### config.mk
export PLATFORM = asap7
export DESIGN_NAME = seq_add128_flat
export DESIGN_NICKNAME = d
export VERILOG_FILES = /design/src/rtl/seq_add128_pkg.sv /design/src/rtl/seq_add128_if.sv /design/src/rtl/seq_add128_csa.sv /design/src/rtl/seq_add128.sv /design/src/flat_wrapper.sv
export SDC_FILE = /design/constraint.sdc
export NUM_CORES = 1
export LEC_CHECK = 0
export ABC_CLOCK_PERIOD_IN_PS = 2030
export CAP_MARGIN = 25
export CORE_AREA = 1 1 29.6 29.8
export CORNER = WC
export CTS_BUF_LIST = BUFx8_ASAP7_75t_R
export DETAILED_ROUTE_END_ITERATION = 8
export DIE_AREA = 0 0 30.6 30.8
export DONT_BUFFER_PORTS = 1
export HOLD_SLACK_MARGIN = 12.0
export PLACE_DENSITY_LB_ADDON = 0.25
export SLEW_MARGIN = 5
export SYNTH_ARGS = -nofsm -noshare
export SYNTH_HDL_FRONTEND = slang
export SYNTH_SLANG_ARGS = --single-unit
### constraint.sdc
# times in ps, capacitances in fF
create_clock -name clk -period 2030 [get_ports clk]
set_input_delay 101.5 -clock clk [delete_from_list [all_inputs] [get_ports clk]]
set_output_delay 101.5 -clock clk [all_outputs]
set_load 1 [all_outputs]
### src/rtl/seq_add128_pkg.sv
// rtl/seq_add128_pkg.sv - shared constants and FSM state type for the two-pass 128-bit adder
package seq_add128_pkg;

    localparam int HALF_W = 64;
    localparam int FULL_W = 2 * HALF_W;
    localparam int CNT_W  = 16;

    typedef enum logic [1:0] {
        IDLE = 2'd0,
        LOW  = 2'd1,
        HIGH = 2'd2,
        DONE = 2'd3
    } state_e;

endpackage

### src/rtl/seq_add128_if.sv
// rtl/seq_add128_if.sv - operand/result handshake bundle for seq_add128
interface seq_add128_if;
    import seq_add128_pkg::*;

    logic              in_valid;
    logic              in_ready;
    logic [FULL_W-1:0] a;
    logic [FULL_W-1:0] b;
    logic              cin;
    logic              out_valid;
    logic              out_ready;
    logic [FULL_W-1:0] sum;
    logic              cout;
    logic [CNT_W-1:0]  done_cnt;

    modport master (
        output in_valid, a, b, cin, out_ready,
        input  in_ready, out_valid, sum, cout, done_cnt
    );

    modport slave (
        input  in_valid, a, b, cin, out_ready,
        output in_ready, out_valid, sum, cout, done_cnt
    );

endinterface

### src/rtl/seq_add128_csa.sv
// rtl/seq_add128_csa.sv - combinational 64-bit carry-select adder built from 16-bit blocks
module Con_sa_16_bit_block_64 (
    input  logic [63:0] a_i,
    input  logic [63:0] b_i,
    input  logic        cin_i,
    output logic [63:0] sum_o,
    output logic        cout_o
);

    logic [16:0] blk0_sum;
    logic [16:0] blk1_sum;
    logic        carry;

    // Each block precomputes carry-in 0 and 1 results; the ripple of block carries picks one.
    always_comb begin
        sum_o    = '0;
        blk0_sum = '0;
        blk1_sum = '0;
        carry    = cin_i;
        for (int k = 0; k < 4; k++) begin
            blk0_sum = {1'b0, a_i[16*k +: 16]} + {1'b0, b_i[16*k +: 16]};
            blk1_sum = blk0_sum + 17'd1;
            sum_o[16*k +: 16] = carry ? blk1_sum[15:0] : blk0_sum[15:0];
            carry = carry ? blk1_sum[16] : blk0_sum[16];
        end
        cout_o = carry;
    end

endmodule

### src/rtl/seq_add128.sv
// rtl/seq_add128.sv - two-pass 128-bit adder sharing one 64-bit carry-select adder
module seq_add128 #(
    parameter int HALF_W = 64
) (
    input  logic       clk,
    input  logic       rst,
    seq_add128_if.slave bus
);
    import seq_add128_pkg::*;

    generate
        if (HALF_W != seq_add128_pkg::HALF_W) begin : g_bad_half_w
            $error("seq_add128: only HALF_W=64 is supported");
        end
    endgenerate

    state_e            state_q;
    logic [FULL_W-1:0] a_q;
    logic [FULL_W-1:0] b_q;
    logic              cin_q;
    logic              carry_q;
    logic [FULL_W-1:0] sum_q;
    logic              cout_q;
    logic              out_valid_q;
    logic [CNT_W-1:0]  done_cnt_q;
    logic [CNT_W-1:0]  done_cnt_d;

    logic [HALF_W-1:0] add_a;
    logic [HALF_W-1:0] add_b;
    logic              add_cin;
    logic [HALF_W-1:0] add_sum;
    logic              add_cout;
    logic              in_ready;
    logic              out_hs;

    // Operand mux: the high pass reuses the adder with the carry saved from the low pass.
    always_comb begin
        add_a   = a_q[HALF_W-1:0];
        add_b   = b_q[HALF_W-1:0];
        add_cin = cin_q;
        if (state_q == HIGH) begin
            add_a   = a_q[FULL_W-1:HALF_W];
            add_b   = b_q[FULL_W-1:HALF_W];
            add_cin = carry_q;
        end
    end

    Con_sa_16_bit_block_64 u_csa (
        .a_i    (add_a),
        .b_i    (add_b),
        .cin_i  (add_cin),
        .sum_o  (add_sum),
        .cout_o (add_cout)
    );

    assign in_ready = (state_q == IDLE) || ((state_q == DONE) && bus.out_ready);
    assign out_hs   = out_valid_q && bus.out_ready;

    // Sequencer: capture operands, run low then high pass, hold result until taken.
    always_ff @(posedge clk) begin
        if (rst) begin
            state_q     <= IDLE;
            a_q         <= '0;
            b_q         <= '0;
            cin_q       <= 1'b0;
            carry_q     <= 1'b0;
            sum_q       <= '0;
            cout_q      <= 1'b0;
            out_valid_q <= 1'b0;
        end else begin
            case (state_q)
                IDLE: begin
                    if (bus.in_valid) begin
                        a_q     <= bus.a;
                        b_q     <= bus.b;
                        cin_q   <= bus.cin;
                        state_q <= LOW;
                    end
                end
                LOW: begin
                    sum_q[HALF_W-1:0] <= add_sum;
                    carry_q           <= add_cout;
                    state_q           <= HIGH;
                end
                HIGH: begin
                    sum_q[FULL_W-1:HALF_W] <= add_sum;
                    cout_q                 <= add_cout;
                    out_valid_q            <= 1'b1;
                    state_q                <= DONE;
                end
                DONE: begin
                    if (bus.out_ready) begin
                        out_valid_q <= 1'b0;
                        if (bus.in_valid) begin
                            a_q     <= bus.a;
                            b_q     <= bus.b;
                            cin_q   <= bus.cin;
                            state_q <= LOW;
                        end else begin
                            state_q <= IDLE;
                        end
                    end
                end
                default: state_q <= IDLE;
            endcase
        end
    end

    // Completed-handshake count; free-running wrap at 16 bits.
    always_comb begin
        done_cnt_d = done_cnt_q + {{(CNT_W-1){1'b0}}, out_hs};
    end

    // Counter register, reloaded every cycle from its next-state value.
    always_ff @(posedge clk) begin
        if (rst) begin
            done_cnt_q <= '0;
        end else begin
            done_cnt_q <= done_cnt_d;
        end
    end

    assign bus.in_ready  = in_ready;
    assign bus.out_valid = out_valid_q;
    assign bus.sum       = sum_q;
    assign bus.cout      = cout_q;
    assign bus.done_cnt  = done_cnt_q;

endmodule

### src/flat_wrapper.sv
// flat-port wrapper written by rule: the top's interface ports become plain ports
module seq_add128_flat import seq_add128_pkg::*;
#(
    parameter int HALF_W = 64
)
  (clk, rst, bus_in_valid, bus_a, bus_b, bus_cin, bus_out_ready, bus_in_ready, bus_out_valid, bus_sum, bus_cout, bus_done_cnt);
  seq_add128_if bus_i ();
  input  logic clk;
  input  logic rst;
  input wire logic [$bits(bus_i.in_valid)-1:0] bus_in_valid;
  input wire logic [$bits(bus_i.a)-1:0] bus_a;
  input wire logic [$bits(bus_i.b)-1:0] bus_b;
  input wire logic [$bits(bus_i.cin)-1:0] bus_cin;
  input wire logic [$bits(bus_i.out_ready)-1:0] bus_out_ready;
  output wire logic [$bits(bus_i.in_ready)-1:0] bus_in_ready;
  output wire logic [$bits(bus_i.out_valid)-1:0] bus_out_valid;
  output wire logic [$bits(bus_i.sum)-1:0] bus_sum;
  output wire logic [$bits(bus_i.cout)-1:0] bus_cout;
  output wire logic [$bits(bus_i.done_cnt)-1:0] bus_done_cnt;
  assign bus_i.in_valid = bus_in_valid;
  assign bus_i.a = bus_a;
  assign bus_i.b = bus_b;
  assign bus_i.cin = bus_cin;
  assign bus_i.out_ready = bus_out_ready;
  assign bus_in_ready = bus_i.in_ready;
  assign bus_out_valid = bus_i.out_valid;
  assign bus_sum = bus_i.sum;
  assign bus_cout = bus_i.cout;
  assign bus_done_cnt = bus_i.done_cnt;
  seq_add128 #(.HALF_W(HALF_W)) u_core (.clk(clk), .rst(rst), .bus(bus_i));
endmodule
==> run metrics, run 1 <==
Hold-fix buffers, CTS=326; Slew HR=-2.49%; worst reg2reg endpoint=u_core.bus.sum[61]$_SDFFE_PP0P_; cts bufs inserted=52; FF-to-FF path depth=17; initial detailed-routing violation count=about 600; status=finished, violations left; Syn Nets=about 3,200; critical hold path startpoint=bus_b[109]; H-tree Lvls=2; fin crit period=1492 ps; post-synth top area share=approximately a third; Yosys cell types=42; final period utilization=73.5%; synthesized instance count=2,927; r2r startpoint=u_core.state_q[1]$_SDFFE_PP0P_; Pins Over Slew Limit=11; clk sinks=406; failing checks=max-slew violations; Die Y=30.8 um; Min-Delay Endpoint=u_core.b_q[109]$_SDFFE_PP0P_; Critical Path RT=2127 ps; largest net degree at the start of global routing=135; r2r setup slk=538 ps; Seq/Total Area, Yosys=32.6%; dpl hpwl=6470 um; DR WL M4=900 um; Worst-path clk slew=23 ps; top_reg_cell synth=DFFHQNx1; die width=30.6 um; CTS tree=built; slowest CP cell=DFFHQNx2; drt total wl=8920 um; first-pass GRT wire length=approximately 13,000 um; Final nets=around 3,200; worst slew pin tran=328 ps; drt drc=0; Clock Tree Buf Depth=3; Fin. Hold Viols=0; Synth async-reset ratio=0%; routed wl M3=around 3900 um; Critical Path End Type=flip-flop; share of layout cells above drive strength 1=47.8%; Clock Latency Late Sink=about 130 ps; vias in the first global route=22,800; # rows=about 110; Worst Setup Start Kind=flip-flop; worst path cell trace=INVx6 -> NAND2x1 -> BUFx5 -> AO21x2 -> OR3x1 -> AO221x1 -> OR3x1 -> OR5x1 -> OR5x1 -> OR4x1 -> OR2x2 -> NAND2x2 -> AO21x2 -> BUFx2 -> AND3x1 -> XNOR2x2 -> OAI22x1; peak supply drop=0.000538 V; placed cells=2,763; vias=25,600; Port Buf Inserts=0; overflow left after global routing=0; PwrDens=1570 nW/um2; Peak Freq=between 600 and 700 MHz; Worst Path Buf+Inv=3; ant diodes=0; wire length on M2=3740 um; #FFs+latches synth=406; Crit Path Class=reg -> reg; most frequent cell after synthesis=BUFx2; Pleak=4610 nW; Tot GR Track Use=10.9%; top cell types by occurrence after synthesis=BUFx2, DFFHQNx1, NAND2x1; final clock skew=11.5 ps; post-CTS setup buffers=0; Layout Cells excl Fill=3,256; delay-heaviest family, CP=simple AND/OR/NAND/NOR gates; Syn. warnings=1; Avg Inst Size Synth=between 0.1 and 0.15 um2; max_cap viols=0; top-level port count=408; average routed wire per standard cell=2.74 um; HP Class=in -> reg; starting density of the core=44.4%; fillcell total=4,061; Synth area leader=DFFHQNx1; Max Fanout on Critical Path=a little over 80; crit-path max cell delay=161 ps; first drt pass iteration count=4; via-per-instance ratio=7.86; Layout area overhead=5.26%; Clock Root Buffer=BUFx8; synth top area cells=DFFHQNx1, OA211x2, BUFx2; Worst Path Arrival=around 1600 ps; Setup TNS=0 ps; Netlist Area Pre-Place=363 um2; gpl congestion=0.580; RSZ-0062 raised after global routing=no; Core Box Area=between 800 and 900 um2; setup violators final=0; hold depth=2; antenna viol nets, final=0; Die ar.=between 900 and 1000 um2
## cell type report
| cell class | count | area [um2] | area share [%] |
|---|---|---|---|
| Tap cell | 266 | 7.76 | 2.03 |
| Timing Repair Buffer | 418 | 31.1 | 8.13 |
| Clock inverter | 30 | 1.78 | 0.465 |
| Inverter | 195 | 8.69 | 2.27 |
| Clock buffer | 67 | 11.7 | 3.07 |
| Multi-Input combinational cell | 1874 | 203 | 53.1 |
| Sequential cell | 406 | 118 | 31.0 |
## sequential cells by signal (all words and copies together) (netlist names)
signal                count
u_core.a_q              128
u_core.b_q              128
u_core.bus.sum          128
u_core.bus.done_cnt      16
u_core.state_q            2
u_core.bus.cout           1
u_core.bus.out_valid      1
u_core.carry_q            1
u_core.cin_q              1
## worst register-to-register path, stage delays in order, from the launching register on
cell and delay (ps):
DFFHQNx2 161, INVx6 115, NAND2x1 65, BUFx5 78, AO21x2 164, OR3x1 50, AO221x1 60, OR3x1 61
OR5x1 101, OR5x1 98, OR4x1 89, OR2x2 61, NAND2x2 27, AO21x2 70, BUFx2 105, AND3x1 70
XNOR2x2 60, OAI22x1 23
## cell families (layout without fill, tap and decap cells)
logic type	Yosys count	after routing	synth area share, %
DFF	406	406	32.6
xor gates and xnor gates	219	219	9.68
and+or+nand+nor	839	839	20.6
adders and majority gates	73	73	2.72
AOI/OAI and AO/OA	743	743	22.8
buffers and inverters	647	710	11.6
## where the power goes
part	internal, W	total (W)	switching [W]
logic	0.000103	0.000201	0.0000947
registers	0.000215	0.000237	0.0000205
clock network	0.0000901	0.000162	0.0000716
total	0.000408	0.000600	0.000187
## layout by cell type, fill, tap and decap left out, drive strengths merged, types with 7 or more instances in the layout
master,synthesis,final
BUF,452,485
DFFHQN,406,406
NAND2,310,310
OA211,300,300
INV,195,225
AO21,199,199
AND3,144,144
XNOR2,130,130
AND2,110,110
OR2,105,105
OA21,91,91
XOR2,89,89
OR3,73,73
MAJ,69,69
AOI21,42,42
NOR2,41,41
OAI22,33,33
OR4,24,24
OAI21,22,22
AO22,20,20
AND4,13,13
OR5,8,8
OA22,8,8
AO221,7,7
## worst max-delay path by stage
| stage | to | from | cells past startpoint | slack [ps] |
|---|---|---|---|---|
| final | u_core.bus.sum[61]$_SDFFE_PP0P_ | u_core.state_q[1]$_SDFFE_PP0P_ | 17 | 538 |
| after CTS | u_core.bus.sum[61]$_SDFFE_PP0P_ | u_core.state_q[1]$_SDFFE_PP0P_ | 17 | 585 |
| after global routing | u_core.bus.sum[61]$_SDFFE_PP0P_ | u_core.state_q[1]$_SDFFE_PP0P_ | 17 | 512 |
| after floorplan | u_core.bus.sum[126]$_SDFFE_PP0P_ | u_core.state_q[1]$_SDFFE_PP0P_ | 24 | 832 |
| after global placement | u_core.bus.sum[61]$_SDFFE_PP0P_ | u_core.state_q[1]$_SDFFE_PP0P_ | 17 | 614 |
| after detailed placement | u_core.bus.sum[61]$_SDFFE_PP0P_ | u_core.state_q[1]$_SDFFE_PP0P_ | 17 | 592 |
## per-stage QoR
| step | utilization, % | hold slack, ps | power, W | instance area, um2 | worst slack, ps |
|---|---|---|---|---|---|
| 2_1_floorplan | - | 73.8 | 0.000419 | 363 | 832 |
| 3_3_place_gp | 41.6 | 76.7 | 0.000429 | 340 | 614 |
| 3_5_place_dp | 41.6 | 77.3 | 0.000430 | 340 | 592 |
| 4_1_cts | 46.1 | 12.0 | 0.000599 | 377 | 585 |
| 5_1_grt | 46.8 | 12.0 | 0.000620 | 382 | 512 |
| 6_report | 46.8 | 22.1 | 0.000600 | 382 | 538 |
## metal layers
layer	global-route usage, %	part of all wire [%]	vias to the layer above
M6	0	0	0
M7	0	0	-
M2	27.3	42	14100
M4	3.74	10	304
M1	-	-	9752
M5	3.28	4.5	0
M3	19.4	43	1467
Note: power is estimated with default switching activity, not from simulation.
==> run 2, diff against run 1 <==
- ABC_AREA: not set -> 1
- ABC_CLOCK_PERIOD_IN_PS: 2030 -> 1410
- CORE_AREA: 1 1 29.6 29.8 -> 1 1 30.6 30.8
- DIE_AREA: 0 0 30.6 30.8 -> 0 0 31.6 31.8
- clock period: 2030 -> 1410 ps (I/O delays scaled with it)
==> run metrics, run 2 <==
max_cap viols=0; Yosys cell types=37; largest net degree at the start of global routing=91; antenna viol nets, final=0; via-per-instance ratio=7.13; gpl congestion=0.604; peak supply drop=0.000792 V; # rows=between 100 and 150; initial detailed-routing violation count=508; Clock Latency Late Sink=131 ps; H-tree Lvls=2; Worst Path Arrival=1297 ps; setup violators final=0; final period utilization=84.9%; drt total wl=between 9000 and 10,000 um; Multi-input gate area=between 200 and 250 um2; ant diodes=0; most frequent cells in the layout=BUFx2, NAND2x1, DFFHQNx1, INVx1, OA211x2; PwrDens=2540 nW/um2; Die Y=between 30 and 40 um; Final nets=3,964; Layout area overhead=11.8%; Port Buf Inserts=0; HP Class=in -> reg; grt M2 use=25.2%; drt drc=0; Avg Inst Size Synth=approximately 0.12 um2; Peak Freq=~840 MHz; post-synth top area share=30.3%; Syn. warnings=1; vias in the first global route=26,500; most frequent cell after synthesis=NAND2x1; DP Area=369 um2; Fin. Hold Viols=0; Netlist Area Pre-Place=390 um2; grt peak-use layer=M2; top cell types by occurrence after synthesis=NAND2x1, DFFHQNx1, BUFx2; cts bufs inserted=52; Critical Path End Type=flip-flop; first drt pass iteration count=4; CTS tree=built; fin crit period=around 1200 ps; Worst-path clk slew=25 ps; Critical Path RT=approximately 1500 ps; top_reg_cell synth=DFFHQNx1; Clock Tree Buf Depth=3; status=finished clean; Synth async-reset ratio=0%; Clock Root Buffer=BUFx8; clk sinks=406; Slew HR=between 10% and 20%; fillcell total=~4,300; commonest non-fill, non-tap cell in the layout=BUFx2; Core Box Area=877 um2; final clock skew=11.2 ps; overflow left after global routing=0; share of layout cells above drive strength 1=39.2%; worst slew pin tran=273 ps; #FFs+latches synth=about 410; average routed wire per standard cell=2.37 um; RSZ-0062 raised after global routing=no; first-pass GRT wire length=~14,000 um; Max Fanout on Critical Path=41; Syn Nets=between 3,000 and 4,000; Crit Path Class=reg -> reg; starting density of the core=44.5%; dpl hpwl=6800 um; synthesized instance count=3,274; Tot GR Track Use=11.0%; synth top area cells=DFFHQNx1, NAND2x1, OA211x2; Die ar.=1000 um2; Seq/Total Area, Yosys=between 30% and 40%; GR Util M4=2.95%; post-CTS setup buffers=0; Worst Setup Start Kind=flip-flop; vias=28,600; Hold-fix buffers, CTS=651; Setup TNS=0 ps; Register Area=118 um2; Synth area leader=DFFHQNx1; M3 Track Usage GR=22.4%; die width=~32 um; Pins Over Slew Limit=0; Pleak=5010 nW; top-level port count=between 400 and 500; design area=437 um2
[run 2: report_power, final]
part / switching (W) / total [W] / internal [W]
registers: 0.0000253 / 0.000351 / 0.000324
clock network: 0.0000990 / 0.000216 / 0.000117
logic: 0.000302 / 0.000540 / 0.000234
total: 0.000427 / 0.00111 / 0.000676
[run 2: path summary, 6_finish.rpt]
kind,start,to,slack [ps],cells after the start
hold reg to reg,u_core.bus.sum[33]$_SDFFE_PP0P_,u_core.bus.sum[33]$_SDFFE_PP0P_,78,1
hold / removal,bus_b[112],u_core.b_q[112]$_SDFFE_PP0P_,20,3
setup / recovery,u_core.state_q[1]$_SDFFE_PP0P_,u_core.bus.sum[61]$_SDFFE_PP0P_,213,15
setup reg to reg,u_core.state_q[1]$_SDFFE_PP0P_,u_core.bus.sum[61]$_SDFFE_PP0P_,213,15
[run 2: kinds of logic after synthesis]
kind of cell | count (synthesis) | share of synthesized area, %
AO/OA/AOI/OAI | 871 | 25.0
buffers and inverters | 786 | 12.5
XOR/XNOR | 171 | 7.02
AND/OR/NAND/NOR | 1032 | 24.8
flip-flops | 406 | 30.3
adder cells (fa/ha/maj) | 8 | 0.344
[run 2: area by class of cell]
type | instances | share of cell area, %
Inverter | 363 | 3.70
Multi-Input combinational cell | 2082 | 51.1
Sequential cell | 406 | 27.1
Clock buffer | 61 | 2.44
Tap cell | 276 | 1.84
Timing Repair Buffer | 794 | 13.4
Clock inverter | 27 | 0.307
[run 2: critical path, stage by stage, from the launching register on]
cell,delay [ps]
DFFHQNx3,125
BUFx5,89
NOR2x2,113
BUFx2,143
NAND2x1,39
NAND2x1,68
FAx1,140
NAND3x1,74
AOI21x1,43
NAND3x1,53
NOR3x1,52
NAND3x1,54
XOR2x2,54
NAND2x1,27
NAND2x2,22
AOI21x1,19
[run 2: per-layer routing]
| layer | share of wire, % | routed length [um] |
|---|---|---|
| M2 | 39 | 3720 |
| M5 | 3.9 | 370 |
| M3 | 49 | 4630 |
| M6 | 0 | 0 |
| M4 | 8.3 | 793 |
| M7 | 0 | 0 |
[run 2: per-stage QoR]
| step | hold slack, ps | util (%) | setup WS [ps] | power (W) | std cells |
|---|---|---|---|---|---|
| after floorplan | 74.7 | - | 442 | 0.000825 | 3274 |
| after detailed placement | 74.3 | 42.1 | 220 | 0.000855 | 3164 |
| final | 20.4 | 49.8 | 213 | 0.00111 | 4009 |
| after CTS | 10.7 | 48.9 | 210 | 0.00110 | 3903 |
| after global routing | 12.1 | 49.8 | 145 | 0.00115 | 4009 |
| after global placement | 74.1 | 42.1 | 232 | 0.000851 | 3164 |
==> run 3, diff against run 2 <==
- ABC_CLOCK_PERIOD_IN_PS: 1410 -> 1060
- clock period: 1410 -> 1060 ps (I/O delays scaled with it)
==> run metrics, run 3 (synthesized netlist as in run 2, its figures left out) <==
Critical Path RT=around 1200 ps; peak supply drop=0.00111 V; Clock Tree Buf Depth=3; Final nets=4,000; fillcell total=4,197; Die ar.=1000 um2; fin crit period=1010 ps; first-pass GRT wire length=14,300 um; FF-to-FF path depth=22; commonest non-fill, non-tap cell in the layout=BUFx2; Fin. Hold Viols=0; H-tree Lvls=2; setup violators final=0; hold depth=4; final period utilization=95.3%; first drt pass iteration count=4; Core Box Area=877 um2; gpl congestion=0.580; final clock skew=11.7 ps; drt total wl=9590 um; Peak Freq=990 MHz; Layout area overhead=12.9%; Pleak=5090 nW; max_cap viols=0; clk sinks=406; Max Fanout on Critical Path=21; drt drc=0; starting density of the core=44.5%; worst slew pin tran=295 ps; overflow left after global routing=0; DR WL M4=816 um; # rows=110; Clock Root Buffer=BUFx8; ant diodes=0; die width=31.6 um; Slew HR=7.66%; RSZ-0062 raised after global routing=no; initial detailed-routing violation count=574; average routed wire per standard cell=about 2.4 um; dpl hpwl=6750 um; wire length on M2=3670 um; Pins Over Slew Limit=0; Worst Setup Start Kind=flip-flop; routed wl M3=4730 um; Setup TNS=0 ps; Critical Path End Type=flip-flop; via-per-instance ratio=7.07; Worst-path clk slew=23 ps; antenna viol nets, final=0; Final Util=between 50 and 60%; HP Class=in -> reg; Worst Path Arrival=1112 ps; Port Buf Inserts=0; vias in the first global route=between 20,000 and 30,000; Tot GR Track Use=11.1%; status=finished clean; cts bufs inserted=54; Crit Path Class=reg -> reg; Clock Latency Late Sink=132 ps; CTS tree=built; PwrDens=3390 nW/um2; share of layout cells above drive strength 1=40.0%; vias=28,700; most frequent cells in the layout=BUFx2, NAND2x1, DFFHQNx1, INVx1, OA211x2; top-level port count=408; largest net degree at the start of global routing=around 120; Die Y=between 30 and 40 um
run 3: per-layer routing:
| metal | share of wire (%) | vias to the layer above | track usage [%] |
|---|---|---|---|
| M4 | 8.5 | 336 | 2.96 |
| M7 | 0 | - | 0 |
| M1 | - | 11300 | - |
| M3 | 49 | 1536 | 22.6 |
| M2 | 38 | 15500 | 25.5 |
| M5 | 3.9 | 0 | 2.78 |
| M6 | 0 | 0 | 0 |
run 3: critical path, cell delays in order (launching register included):
cell and delay, ps:
DFFHQNx3 135, INVx8 19, NAND2x2 22, BUFx6f 49, BUFx2 60, OAI21x1 41, NAND2x1 34, FAx1 57
MAJx2 61, AOI21x1 25, OAI21x1 43, NAND2x1 20, AO21x1 44, NAND2x1 36, INVx1 30, OAI21x1 38
NOR2x1 33, NAND3x1 33, OAI21x1 17, BUFx2 69, NAND2x1 53, NAND2x2 23, AOI21x1 20
run 3: worst paths after layout:
kind	startpoint	endpoint	slack (ps)
max	u_core.state_q[1]$_SDFFE_PP0P_	u_core.bus.sum[57]$_SDFFE_PP0P_	50
min	bus_a[55]	u_core.a_q[55]$_SDFFE_PP0P_	25
max reg2reg	u_core.state_q[1]$_SDFFE_PP0P_	u_core.bus.sum[57]$_SDFFE_PP0P_	50
min reg2reg	u_core.bus.sum[19]$_SDFFE_PP0P_	u_core.bus.sum[19]$_SDFFE_PP0P_	78
run 3: metrics by stage:
step | total power, W | setup WS (ps) | hold slack (ps) | cell area (um2) | std cells
global route | 0.00155 | 2.70 | 11.6 | 441 | 4053
floorplan | 0.00110 | 92.5 | 70.3 | 390 | 3274
CTS | 0.00149 | 50.3 | -9.31 | 431 | 3926
global placement | 0.00113 | 70.0 | 57.6 | 370 | 3173
detailed placement | 0.00114 | 59.5 | 58.9 | 370 | 3173
finish | 0.00149 | 49.9 | 24.9 | 441 | 4053
run 3: where the power goes:
group          switching, W  internal, W
sequential        0.0000330     0.000431
clock              0.000139     0.000168
combinational      0.000403     0.000314
total              0.000575     0.000913
run 3: layout make-up:
| class | instances | area (um2) | share of cell area [%] |
|---|---|---|---|
| clock buffer | 65 | 11.4 | 2.58 |
| clock inverter | 33 | 1.92 | 0.437 |
| timing repair buffer | 828 | 61.6 | 14.0 |
| tap | 276 | 8.05 | 1.83 |
| sequential | 406 | 118 | 26.9 |
| multi-input combinational | 2082 | 223 | 50.6 |
| inverter | 363 | 16.2 | 3.67 |
run 3: timing repair:
action	CTS	global route
hold buffers	655	127
hold endpoints to repair	345	127
setup buffers	0	0
setup endpoints to repair	0	4
